### src/rtl/cache_pkg.sv
// Shared types and helpers for the cache refill controller.
// State encodings are externally visible on the state port.
package cache_pkg;

    typedef enum logic [2:0] {
        IDLE      = 3'd0,
        HIT_RESP  = 3'd1,
        MEM_REQ   = 3'd2,
        REFILL    = 3'd3,
        FILL_DONE = 3'd4
    } state_t;

    localparam int unsigned STATE_W = 3;

    // Byte-offset bits within one word.
    function automatic int unsigned word_off_w(input int unsigned data_w);
        return $clog2(data_w / 8);
    endfunction

    // Byte-offset bits within one cache line.
    function automatic int unsigned line_off_w(input int unsigned data_w,
                                               input int unsigned line_words);
        return word_off_w(data_w) + $clog2(line_words);
    endfunction

endpackage

### src/rtl/refill_beat_counter.sv
// Beat index and beat count for one line refill.
// The index may start mid-line and wraps; the count always runs 0..LINE_WORDS-1.
module refill_beat_counter #(
    parameter int unsigned LINE_WORDS = 4
) (
    input  logic                          clk,
    input  logic                          rst,
    input  logic                          load,
    input  logic [$clog2(LINE_WORDS)-1:0] start_idx,
    input  logic                          inc,
    output logic [$clog2(LINE_WORDS)-1:0] idx,
    output logic                          first,
    output logic                          last
);

    localparam int unsigned IDX_W = $clog2(LINE_WORDS);

    logic [IDX_W-1:0] idx_q;
    logic [IDX_W-1:0] cnt_q;

    always_ff @(posedge clk or negedge rst) begin
        if (!rst) begin
            idx_q <= '0;
            cnt_q <= '0;
        end else if (load) begin
            idx_q <= start_idx;
            cnt_q <= '0;
        end else if (inc) begin
            idx_q <= idx_q + 1'b1;
            cnt_q <= cnt_q + 1'b1;
        end
    end

    assign idx   = idx_q;
    assign first = (cnt_q == '0);
    assign last  = (cnt_q == IDX_W'(LINE_WORDS - 1));

endmodule

### src/rtl/cache_refill_ctrl.sv
// Cache miss refill controller: hit response, memory request, line refill.
// Optional macro CRIT_WORD_FIRST_EN: critical-word-first fetch with early response.
module cache_refill_ctrl
    import cache_pkg::*;
#(
    parameter int unsigned ADDR_W     = 32,
    parameter int unsigned DATA_W     = 32,
    parameter int unsigned LINE_WORDS = 4
) (
    input  logic                          clk,
    input  logic                          rst,
    input  logic                          read_en,
    input  logic [ADDR_W-1:0]             req_addr,
    input  logic                          hit,
    output logic                          mem_req,
    output logic [ADDR_W-1:0]             mem_addr,
    input  logic                          mem_gnt,
    input  logic                          mem_rvalid,
    input  logic [DATA_W-1:0]             mem_rdata,
    input  logic                          mem_err,
    output logic                          refill_we,
    output logic [$clog2(LINE_WORDS)-1:0] refill_idx,
    output logic [DATA_W-1:0]             refill_data,
    output logic                          fill_done,
    output logic                          resp_valid,
    output logic                          resp_err,
    output logic                          busy,
    output logic [STATE_W-1:0]            state
);

    localparam int unsigned IDX_W    = $clog2(LINE_WORDS);
    localparam int unsigned WORD_OFF = word_off_w(DATA_W);
    localparam int unsigned LINE_OFF = line_off_w(DATA_W, LINE_WORDS);

`ifdef CRIT_WORD_FIRST_EN
    localparam int unsigned ALIGN_BITS = WORD_OFF;
`else
    localparam int unsigned ALIGN_BITS = LINE_OFF;
`endif
    localparam logic [ADDR_W-1:0] ADDR_MASK = {ADDR_W{1'b1}} << ALIGN_BITS;

    state_t            state_q, state_d;
    logic [ADDR_W-1:0] addr_q;
    logic              accept_miss;
    logic              beat_load, beat_inc, beat_first, beat_last;
    logic [IDX_W-1:0]  beat_start, beat_idx;

    assign accept_miss = (state_q == IDLE) && read_en && !hit;

`ifdef CRIT_WORD_FIRST_EN
    assign beat_start = req_addr[LINE_OFF-1:WORD_OFF];
`else
    assign beat_start = '0;
    logic unused_first;
    assign unused_first = beat_first;
`endif

    always_ff @(posedge clk or negedge rst) begin
        if (!rst) begin
            state_q <= IDLE;
            addr_q  <= '0;
        end else begin
            state_q <= state_d;
            if (accept_miss) addr_q <= req_addr;
        end
    end

    refill_beat_counter #(
        .LINE_WORDS(LINE_WORDS)
    ) u_beat (
        .clk      (clk),
        .rst      (rst),
        .load     (beat_load),
        .start_idx(beat_start),
        .inc      (beat_inc),
        .idx      (beat_idx),
        .first    (beat_first),
        .last     (beat_last)
    );

    always_comb begin
        state_d    = state_q;
        mem_req    = 1'b0;
        refill_we  = 1'b0;
        beat_load  = 1'b0;
        beat_inc   = 1'b0;
        fill_done  = 1'b0;
        resp_valid = 1'b0;
        resp_err   = 1'b0;
        case (state_q)
            IDLE: begin
                if (read_en) begin
                    if (hit) begin
                        state_d = HIT_RESP;
                    end else begin
                        state_d   = MEM_REQ;
                        beat_load = 1'b1;
                    end
                end
            end
            HIT_RESP: begin
                resp_valid = 1'b1;
                state_d    = IDLE;
            end
            MEM_REQ: begin
                mem_req = 1'b1;
                if (mem_err) begin
                    resp_valid = 1'b1;
                    resp_err   = 1'b1;
                    state_d    = IDLE;
                end else if (mem_gnt) begin
                    state_d = REFILL;
                end
            end
            REFILL: begin
                // An error beat is never written, even if rvalid is also high.
                if (mem_err) begin
                    resp_valid = 1'b1;
                    resp_err   = 1'b1;
                    state_d    = IDLE;
                end else if (mem_rvalid) begin
                    refill_we = 1'b1;
                    beat_inc  = 1'b1;
`ifdef CRIT_WORD_FIRST_EN
                    resp_valid = beat_first;
`endif
                    if (beat_last) state_d = FILL_DONE;
                end
            end
            FILL_DONE: begin
                fill_done = 1'b1;
`ifndef CRIT_WORD_FIRST_EN
                resp_valid = 1'b1;
`endif
                state_d = IDLE;
            end
            default: state_d = IDLE;
        endcase
    end

    assign mem_addr    = addr_q & ADDR_MASK;
    assign refill_idx  = beat_idx;
    assign refill_data = mem_rdata;
    assign busy        = (state_q != IDLE);
    assign state       = state_q;

endmodule

### config.mk
export PLATFORM = ihp-sg13g2
export DESIGN_NAME = cache_refill_ctrl
export DESIGN_NICKNAME = d
export VERILOG_FILES = /design/src/rtl/cache_pkg.sv /design/src/rtl/refill_beat_counter.sv /design/src/rtl/cache_refill_ctrl.sv
export SDC_FILE = /design/constraint.sdc
export NUM_CORES = 1
export LEC_CHECK = 0
export ABC_AREA = 1
export BUFFER_PORTS_ARGS = -buffer_cell sg13g2_buf_2
export CAP_MARGIN = 20
export CORE_UTILIZATION = 46
export DETAILED_ROUTE_END_ITERATION = 8
export GPL_ROUTABILITY_DRIVEN = 0
export PLACE_DENSITY_LB_ADDON = 0.3
export REMOVE_ABC_BUFFERS = 1
export SYNTH_ARGS = -nofsm -noshare
export SYNTH_HDL_FRONTEND = slang
export SYNTH_SLANG_ARGS = --single-unit
### constraint.sdc
create_clock -name clk -period 1.52 [get_ports clk]
set_clock_uncertainty 0.15 [all_clocks]
set_input_delay 0.076 -clock clk [delete_from_list [all_inputs] [get_ports clk]]
set_output_delay 0.076 -clock clk [all_outputs]
set_load 0.005 [all_outputs]
## Yosys cells after proc, flatten, opt, wreduce, memory -nomap -nowiden

Index checks and enable logic that the tools add are counted.

- Input port bits: 71
- Register bits: 39
- Output and inout port bits: 75
- Word-level logic and storage cells: 47

- Add/subtract/negate cells: 2
- Equality and inequality tests: 9
- Mux-type cells: 23
- Reduce and logical (&&, ||, !) cells: 9

Operators by type and width:

| cell | number |
|---|---|
| $mux W3 | 6 |
| $mux W1 | 10 |
| $mux W2 | 5 |
| $ne A3 B3 Y1 const B | 3 |
| $pmux W3 S3 | 1 |
| $eq A3 B2 Y1 const B | 2 |
| $add A2 B1 Y2 const B | 2 |
| $reduce_and A4 Y1 | 1 |
| $reduce_or A2 Y1 | 2 |
| $eq A3 B1 Y1 const B | 1 |
| $eq A3 B3 Y1 const B | 1 |
| $logic_not A3 Y1 | 1 |
| $reduce_bool A3 Y1 | 1 |
| $eq A2 B2 Y1 const B | 1 |
| $logic_and A1 B1 Y1 | 2 |
| $ne A2 B2 Y1 const B | 1 |
| $pmux W1 S2 | 1 |
| $reduce_bool A2 Y1 | 1 |
| $logic_not A1 Y1 | 1 |

## Longest topological paths before layout

Gate-level depths: netlist of the first run.

- Depth after elaboration: 5
- Depth in mapped cells: 8
- Mapped depth without buffers: 8

## Hierarchy

Synthesis of the first run repeated with hierarchy kept, for this count alone.

- Cells, all modules: 224
- Area, all modules: 3184.3 µm²

Modules (own cells, without submodules):

| module | seq. area each (µm²) | area each (µm²) | cells each | times used |
|---|---|---|---|---|
| cache_refill_ctrl | 1518.7 | 2783.3 | 194 | 1 |
| refill_beat_counter | 196.0 | 401.0 | 30 | 1 |

## Worst setup path before layout of the first run

OpenSTA, ideal clock, no wires.

- Path kind: register -> register
- Start: register state_q[0], in the netlist state[0]
- End: register u_beat.cnt_q[1]
- Data required time: 1.251 ns
- Slack: 0.491 ns
- Path buffers: 2
- Library setup time: 0.119 ns
- Arrival: 0.760 ns
- Period minus slack after synthesis: 1.029 ns
- Cell stages (with the launch flop): 9
- Path through: dfrbpq_1 > nor2_2 > nand2_2 > inv_2 > nand3_1 > buf_4 > buf_8 > o21ai_1 > nor2_2

- Longest elaborated chain between the ends: 3
- Elaborated cells between the ends (all ways): 6
- Those cells by class: eq/ne (1); mux (3); reduce/logical (2)

RTL lines:

| item | RTL line | source |
|---|---|---|
| from (decl) | cache_refill_ctrl.sv:42 | `state_t state_q, state_d;` |
| from (signal assigned) | cache_refill_ctrl.sv:63 | `state_q <= state_d;` |
| $eq A3 B2 Y1 or $logic_not A3 Y1 (tied branches) | cache_refill_ctrl.sv:90 | `case (state_q)` |
| $mux W1 | cache_refill_ctrl.sv:90 |  |
| $reduce_bool A2 Y1 (no source line) or $mux W2 (tied branches) | n/a |  |
| to (signal assigned) | refill_beat_counter.sv:30 | `cnt_q <= cnt_q + 1'b1;` |
| to (decl) | refill_beat_counter.sv:19 | `logic [IDX_W-1:0] cnt_q;` |

Several ways; a longest one is shown, not always the timed one.
A chain may end at the register's enable or synchronous reset.

## Worst setup path in the final report of the first run

- Start: register state_q[2], in the netlist state[2]
- End: register state_q[0], in the netlist state[0]

- Longest elaborated chain between the ends: 3
- Elaborated cells between the ends (all ways): 9
- Those cells by class: eq/ne (6); mux (1); reduce/logical (2)

RTL lines:

| item | RTL line |
|---|---|
| $eq A3 B2 Y1 or $logic_not A3 Y1 (tied branches) | cache_refill_ctrl.sv:90 |
| $ne A3 B3 Y1 (no source line) or $ne A2 B2 Y1 (tied branches) | n/a |
| $reduce_and A4 Y1 (no source line) | n/a |

Several ways; a longest one is shown, not always the timed one.

==> results.md, run 1 <==
* Status: finished, final reports clean
* Post-place setup slack at approximately 0.21 ns
* Max_cap viols at 0
* Final worst setup slack at slightly below 0.2 ns
* Cells after Synth at 220
* Vias in the first global route at approximately 1700
* PwrDens at roughly 760 nW/um^2
* Tap Cells at 0
* Tcrit/Tclk final at 87.17%
* Kind of critical path: register to register
* Antenna Cells at 0
* Area of the core at 6592 sq um
* Leading area contributor after synthesis: dfrbpq_1
* Synth Cell Area at roughly 3200 sq um
* CTS root buf: buf_4
* FILL cells at about 340
* Fin crit period at approximately 1.3 ns
* Critical Path Sink Type: register
* CP max-delay cell: dlygate4sd3_1
* Min-Delay Path Depth at 0
* Vias per cell at 5.105
* Max-fanout violation count at 0
* Pleak at approximately 0.18 uW
* Final core utilization at 65.02%
* Wire per inst at 24.54 um
* Post-synthesis average cell area at around 15 sq um
* Clock Latency Late Sink at around 0.22 ns
* Remaining DRCs at 0
* Max stage delay on crit path at approximately 0.37 ns
* DRT iter0 DRCs at 46
* # rows at 21
* Final Setup Violations at 0
* Rel. slew slack at 93.52%
* Port bufs at 73
* Vias at 1608
* End of the critical path: state[0]
* Most frequent cells after synthesis: nand2_1, buf_1, dfrbpq_1, inv_1, o21ai_1
* Most numerous cell in the Yosys netlist: nand2_1
* RSZ-0062 raised after global routing: no
* Die H at 118.6 um
* Final hold violations at 0
* RR Startpoint: state[2]
* Worst setup startpoint: state[2]
* Reg-to-Reg End: state[0]
* Metal2 WL at around 3800 um
* First-pass GRT wire length at ~11000 um
* Drt first pass iters at 4
* Ports at about 150
* CP required at around 1.5 ns
* Post-Place Cell Area at around 3600 sq um
* Top post-synthesis cells by area: dfrbpq_1, o21ai_1, nand2_1
* Area Overhead vs Synth at 33.22%
* Fmax at approximately 750 MHz
* Metal3 routed WL at ~3300 um
* Clock Sinks at 35
* Synthesized flop and latch total at 35
* Yosys warning count at 1
* Clk slew on worst S/H paths at roughly 0.040 ns
* Register area share after synthesis at a little over half
* Total Wirelength at around 7700 um
* Starting Density at between 40 and 50%
* Design Area, Final at 4286 sq um
* Startpoint Class: register
* Main flop type after synthesis: dfrbpq_1
* Tightest Pin Transition at around 0.16 ns
* Maximum clock path buffer count at 2
* Initial antenna violation count at 0
* Post-DP HPWL at 5919 um
* Crit path top cell by count: nand2_1
* Gr usage total at between 7 and 8%
* CTS buffer count at 9
* CTS tree: built
* Arrival time of the worst setup path at ~1.3 ns
* Routed wl Metal4 at about 54 um
* Synth cell types at 19
* Worst min path class: primary input to output port
* Flop2flop setup slack at 0.20 ns
* Crit-path max FO at 6
* GRT Residual Overflow at 0
* Top cell type's share of synthesized area at between 50% and 60%
* Die ar. at roughly 14000 sq um
* # placed instances at 269
* Remaining antenna violation count after routing at 0
* Htree depth at 3
* Final Slew Violations at 0
* Share of cells above drive strength 1 at 29.21%
* Peak supply drop at around 9.6 mV
* R2R cell count at 7
* Die X at about 120 um
* Nets at approximately 380
* Finished Layout Cells at approximately 320
* CP Cell Sequence: inv_2 > nand2_1 > nor2_1 > nand3b_1 > nand3_1 > nand2_1 > dlygate4sd3_1
* Largest net degree at the start of global routing at 9
[through the flow]
step	setup TNS (ns)	hold slack (ns)	power, uW
after CTS	0	0.002202	3281
after global routing	0	0.002230	3443
after detailed placement	0	0.002202	2782
after global placement	0	0.002202	2749
final	0	0.002057	3252
after floorplan	-18.77	0.002000	2293
[worst max-delay path, delay by kind of cell (launching register included)]
kind          cells  cell delay (ns)
flops             1             0.20
simple gates      5             0.41
buf+inv           2             0.44
[placed cells by master, fill, tap and decap left out, drive strengths merged]
master / n
buf: 98
inv: 43
nand2: 38
dfrbpq: 35
dlygate4sd3: 32
o21ai: 30
nor2: 17
nand3: 8
nor2b: 4
tielo: 4
nand3b: 2
nor3: 2
a21oi: 1
xor2: 1
[report_power, final]
| part | total [uW] | internal (uW) | switching (uW) |
|---|---|---|---|
| sequential | 1940 | 1790 | 146 |
| clock | 433 | 226 | 207 |
| combinational | 879 | 474 | 406 |
[cell type report]
type	instances	area [sq um]	share of cell area [%]
clock buffer	9	130.6	3.048
clock inverter	5	27.22	0.6351
inverter	38	215.9	5.038
multi-input combinational	103	861.8	20.11
sequential	35	1715	40.01
tie	4	29.03	0.6774
timing repair buffer	121	1306	30.48
[metal layers]
layer,vias up,GRT usage (%),part of all wire [%]
Metal1,843,-,-
Metal4,26,0,0.70
Metal5,-,2.020,7.3
Metal3,38,11.63,42
Metal2,701,16.80,50
[cell families after synthesis]
logic type | count (synthesis) | synth area share, %
flops | 35 | 53.30
compound gates | 31 | 8.742
xor+xnor | 1 | 0.4512
other cells | 1 | 0.2256
simple gates | 71 | 17.60
buf+inv | 81 | 19.68
[registers in the layout (all words and copies together), names as in the netlist]
signal        flops
u_beat.idx        2
addr_q           28
u_beat.cnt_q      2
state             3
[worst min-delay path by stage]
stage / start / end / slack (ns)
detailed placement: mem_rdata[29] / refill_data[29] / 0.002
global placement: mem_rdata[29] / refill_data[29] / 0.002
CTS: mem_rdata[29] / refill_data[29] / 0.002
global route: mem_rdata[29] / refill_data[29] / 0.002
finish: mem_rdata[29] / refill_data[29] / 0.002
floorplan: mem_rdata[0] / refill_data[0] / 0.002
[repair_timing]
action,CTS,global route
resized for setup,0,0
endpoints found under the hold margin,34,0
setup buffers,0,0
hold buffers,32,0
Power figures use the tool's default switching activity.
==> run 2, diff against run 1 <==
- CORE_UTILIZATION: 46 -> 38
- clock period: 1.52 -> 1.2 ns (I/O delays scaled with it)
==> run 2 against run 1 <==
Effect of this change: die area rose by 15%; cell count rose by 15%; clock-buffer cell count did not move; sequential share of layout area fell by 5.7 points; global-route usage rose by 1.1 points; wire length rose by 36%; sequential cell count did not move; design area rose by 17%; sequential power rose by 28%; utilization fell by 2.2 points; critical path type unchanged; largest power group unchanged.
==> results.md, run 2 (same netlist as run 1, synthesis figures left out) <==
* Clock Sinks at 35
* Fin crit period at approximately 1.1 ns
* Metal2 WL at 5598 um
* Final Setup Violations at 0
* Max_cap viols at 0
* Drt first pass iters at 4
* Ports at approximately 150
* CP required at 1.13 ns
* Most frequent cells in the layout: buf_2, dlygate4sd3_1, inv_1, nand2_1, dfrbpq_1
* Post-DP HPWL at ~5800 um
* Area taken by multi-input logic gates at 865.5 sq um
* Maximum clock path buffer count at 2
* Initial antenna violation count at 0
* Startpoint Class: register
* Remaining antenna violation count after routing at 0
* Port bufs at 73
* Register area at approximately 1700 sq um
* Clk slew on worst S/H paths at roughly 0.050 ns
* Arrival time of the worst setup path at about 1.1 ns
* Share of cells above drive strength 1 at 27.90%
* Area Overhead vs Synth at 55.72%
* Pleak at approximately 0.23 uW
* CTS root buf: buf_4
* Htree depth at 3
* DRT iter0 DRCs at around 120
* Area of the core at about 8000 sq um
* Finished Layout Cells at between 300 and 400
* Final Slew Violations at 0
* Leading cell type in the layout, fill and taps excluded: buf_2
* Final worst setup slack at between 0.05 and 0.06 ns
* Gr usage total at 8.672%
* Tightest Pin Transition at 0.2415 ns
* Vias per cell at 5.210
* Fmax at a little under 900 MHz
* Die X at about 130 um
* # rows at 23
* Remaining DRCs at 0
* Tcrit/Tclk final at 95.30%
* Critical Path Sink Type: register
* Clock Latency Late Sink at ~0.21 ns
* Antenna Cells at 0
* FILL cells at ~390
* CTS tree: built
* Largest net degree at the start of global routing at 9
* Die ar. at approximately 16000 sq um
* CTS buffer count at 9
* CP max-delay cell: dfrbpq_2
* PwrDens at 870.5 nW/um^2
* Total Wirelength at approximately 11000 um
* First-pass GRT wire length at around 14000 um
* GRT Residual Overflow at 0
* Tap Cells at 0
* Max stage delay on crit path at about 0.20 ns
* Largest Register: addr_q
* Status: finished, final reports clean
* Rel. slew slack at between 90% and 100%
* Post-place setup slack at about 0.0089 ns
* Starting Density at 40.36%
* RSZ-0062 raised after global routing: yes
* Metal3 routed WL at roughly 4300 um
* Vias in the first global route at ~1900
* # placed instances at ~270
* Die H at 127.0 um
* Kind of critical path: register to register
* Nets at 430
* Max-fanout violation count at 0
* Final hold violations at 0
* Max FFs per register at 28
* Vias at 1886
* Routed wl Metal4 at roughly 650 um
* Worst min path class: primary input to register
* CP Cell Sequence: nor2_2 > nand2_2 > inv_2 > nand3_1 > buf_4 > buf_1 > o21ai_1
* Crit-path max FO at 7
* Peak supply drop at ~8.5 mV
* Wire per inst at 29.01 um
[run 2: metal layers]
metal | vias up | part of all wire, % | global-route usage [%]
Metal1 | 935 | - | -
Metal2 | 893 | 53 | 22.59
Metal4 | 0 | 6.2 | 0.1472
Metal3 | 58 | 41 | 13.10
Metal5 | - | 0 | 0
[run 2: area by class of cell]
cell class | count | share of cell area (%)
timing repair buffer | 168 | 40.38
sequential | 35 | 34.30
multi-input combinational | 103 | 17.28
inverter | 38 | 4.310
clock buffer | 9 | 2.608
tie | 4 | 0.5795
clock inverter | 5 | 0.5433
[run 2: through the flow]
stage	setup TNS, ns	hold WS, ns	utilization (%)	power [uW]	cell area (sq um)
2_1_floorplan	-29.01	-0.03000	-	2904	2821
3_3_place_gp	0	-0.02988	45.60	3510	3634
3_5_place_dp	0	-0.02988	45.60	3533	3634
4_1_cts	0	0.01081	60.89	4244	4854
5_1_grt	-0.1412	0.01473	62.85	4606	5010
6_report	0	0.01624	62.85	4361	5010
[run 2: power breakdown]
part | internal, uW | switching [uW] | total (uW)
logic | 725 | 592 | 1320
registers | 2280 | 198 | 2480
clock network | 287 | 281 | 568
[run 2: worst paths after layout]
check,startpoint,to,slack [ns],depth (start not counted)
worst max-delay path,state[1],addr_q[26],0.06,7
max in group asynchronous,rst,state[2],0.30,3
worst min register to register,addr_q[16],addr_q[16],0.14,2
min in group asynchronous,rst,addr_q[10],0.29,2
worst min-delay path,mem_err,state[2],0.02,6
worst max register to register,state[1],addr_q[26],0.06,7
[run 2: what timing repair did]
item,CTS,global route
endpoints found under the setup margin,0,28
hold endpoints to repair,65,0
setup buffers,0,12
resized for setup,0,15
hold buffers,65,0
[run 2: critical path, delay by kind of cell, from the launching register on]
family,cells,cell delay (ns)
simple gates,3,0.27
buf+inv,3,0.27
flops,1,0.20
compound gates,1,0.11
==> run 3, diff against run 2 <==
- MAX_ROUTING_LAYER: not set -> Metal4
==> run 3 against run 2 <==
Effect of this change: combinational power about the same; critical endpoint unchanged; power up 0.20%; worst setup slack worse by 0.015 ns; wire length about the same; sequential share of layout area unchanged; utilization unchanged; die area unchanged.
==> results.md, run 3 (same netlist as run 1, synthesis figures left out) <==
* RR Startpoint: state[1]
* Die X at between 100 and 150 um
* Area Overhead vs Synth at 55.72%
* Rel. slew slack at between 90% and 100%
* Metal2 WL at 5792 um
* Port bufs at 73
* First-pass GRT wire length at about 15000 um
* Post-place setup slack at just under 0.009 ns
* Max_cap viols at 0
* Final hold violations at 0
* Remaining antenna violation count after routing at 0
* CP Cell Sequence: nor2_2 > nand2_2 > inv_2 > nand3_1 > buf_4 > buf_1 > o21ai_1
* Total power at between 4000 and 5000 uW
* Final Setup Violations at 0
* Reg-to-Reg End: addr_q[26]
* Vias at around 1900
* Clock Sinks at 35
* CP max-delay cell: dfrbpq_2
* Drt first pass iters at 4
* Ports at ~150
* Tap Cells at 0
* Nets at 430
* Crit-path max FO at 7
* Arrival time of the worst setup path at 1.09 ns
* TNS Setup at 0 ns
* Area of the core at about 8000 sq um
* Largest net degree at the start of global routing at 9
* Critical Path Sink Type: register
* Vias per cell at between 5 and 6
* CTS root buf: buf_4
* Die ar. at 16130 sq um
* DRT iter0 DRCs at 120
* Die H at 127.0 um
* End of the critical path: addr_q[26]
* Number of buffers and inverters on the critical path at 3
* Tightest Pin Transition at 0.2443 ns
* Share of cells above drive strength 1 at between 20% and 30%
* Most frequent cells in the layout: buf_2, dlygate4sd3_1, inv_1, nand2_1, dfrbpq_1
* Status: finished, final reports clean
* CTS tree: built
* Final worst setup slack at between 0.04 and 0.05 ns
* Peak supply drop at between 8 and 9 mV
* WP depth at 7
* Post-DP HPWL at between 5000 and 6000 um
* Vias in the first global route at 1870
* Startpoint Class: register
* Leading cell type in the layout, fill and taps excluded: buf_2
* Maximum clock path buffer count at 2
* Gr usage total at roughly an eighth
* Initial antenna violation count at 0
* Pleak at around 0.23 uW
* CTS buffer count at 9
* PwrDens at around 870 nW/um^2
* Max FFs per register at 28
* Worst setup startpoint: state[1]
* Fmax at around 860 MHz
* Final Slew Violations at 0
* RSZ-0062 raised after global routing: yes
* Tcrit/Tclk final at between 90 and 100%
* # rows at 23
* Starting Density at approximately two fifths
* Clk slew on worst S/H paths at 0.05 ns
* Htree depth at 3
* Worst min path class: primary input to register
* Wire per inst at between 20 and 30 um
* Largest Register: addr_q
* GRT Residual Overflow at 0
* Metal3 routed WL at roughly 4200 um
* Max-fanout violation count at 0
* CP required at ~1.1 ns
* Total Wirelength at about 10000 um
* Max stage delay on crit path at about 0.2 ns
* Remaining DRCs at 0
* R2R cell count at 7
* Fin crit period at approximately 1.2 ns
* Flop2flop setup slack at 0.04 ns
* Clock Latency Late Sink at between 0.2 and 0.25 ns
* Antenna Cells at 0
* Kind of critical path: register to register
* Top Family by Delay on Critical Path: simple AND/OR/NAND/NOR gates
* HP Start: mem_err
* Routed wl Metal4 at approximately 460 um
run 3: what timing repair did:
item,CTS,global route
endpoints found under the hold margin,65,0
gates resized for setup,0,15
hold buffers,65,0
setup endpoints to repair,0,28
setup buffers,0,12
run 3: routing by layer:
metal / global-route usage, % / up-vias / share of wire (%)
Metal5: - / - / 0
Metal4: 0.6478 / 0 / 4.4
Metal3: 13.06 / 63 / 40
Metal2: 22.23 / 898 / 55
Metal1: - / 935 / -
run 3: worst min-delay path, cell delays in order:
cell and delay (ns):
buf_2 0.06, nor2_1 0.05, nand2_2 0.04, nor2_2 0.06, inv_4 0.04, nor2_1 0.03
run 3: metrics by stage:
| stage | utilization, % | instance area [sq um] | instances | hold WS, ns |
|---|---|---|---|---|
| floorplan | - | 2821 | 180 | -0.03000 |
| global placement | 45.60 | 3634 | 271 | -0.02988 |
| detailed placement | 45.60 | 3634 | 271 | -0.02988 |
| CTS | 60.89 | 4854 | 350 | 0.01081 |
| global route | 62.85 | 5010 | 362 | 0.01473 |
| finish | 62.85 | 5010 | 362 | 0.01408 |
run 3: area by class of cell:
cell class                      count  area, sq um
Inverter                           38        215.9
Multi-Input combinational cell    103        865.5
Sequential cell                    35         1718
Fill cell                         392         2961
Clock inverter                      5        27.22
Timing Repair Buffer              168         2023
Clock buffer                        9        130.6
Tie cell                            4        29.03
run 3: worst min-delay path by stage:
stage | end | depth (start not counted)
after floorplan | refill_data[0] | 0
after global placement | refill_data[21] | 0
after detailed placement | refill_data[21] | 0
after CTS | state[0] | 6
after global routing | state[2] | 6
final | state[2] | 6
run 3: power by group:
part,switching (uW),internal [uW]
Sequential,201,2280
Combinational,595,725
Clock,284,287
Total,1080,3290
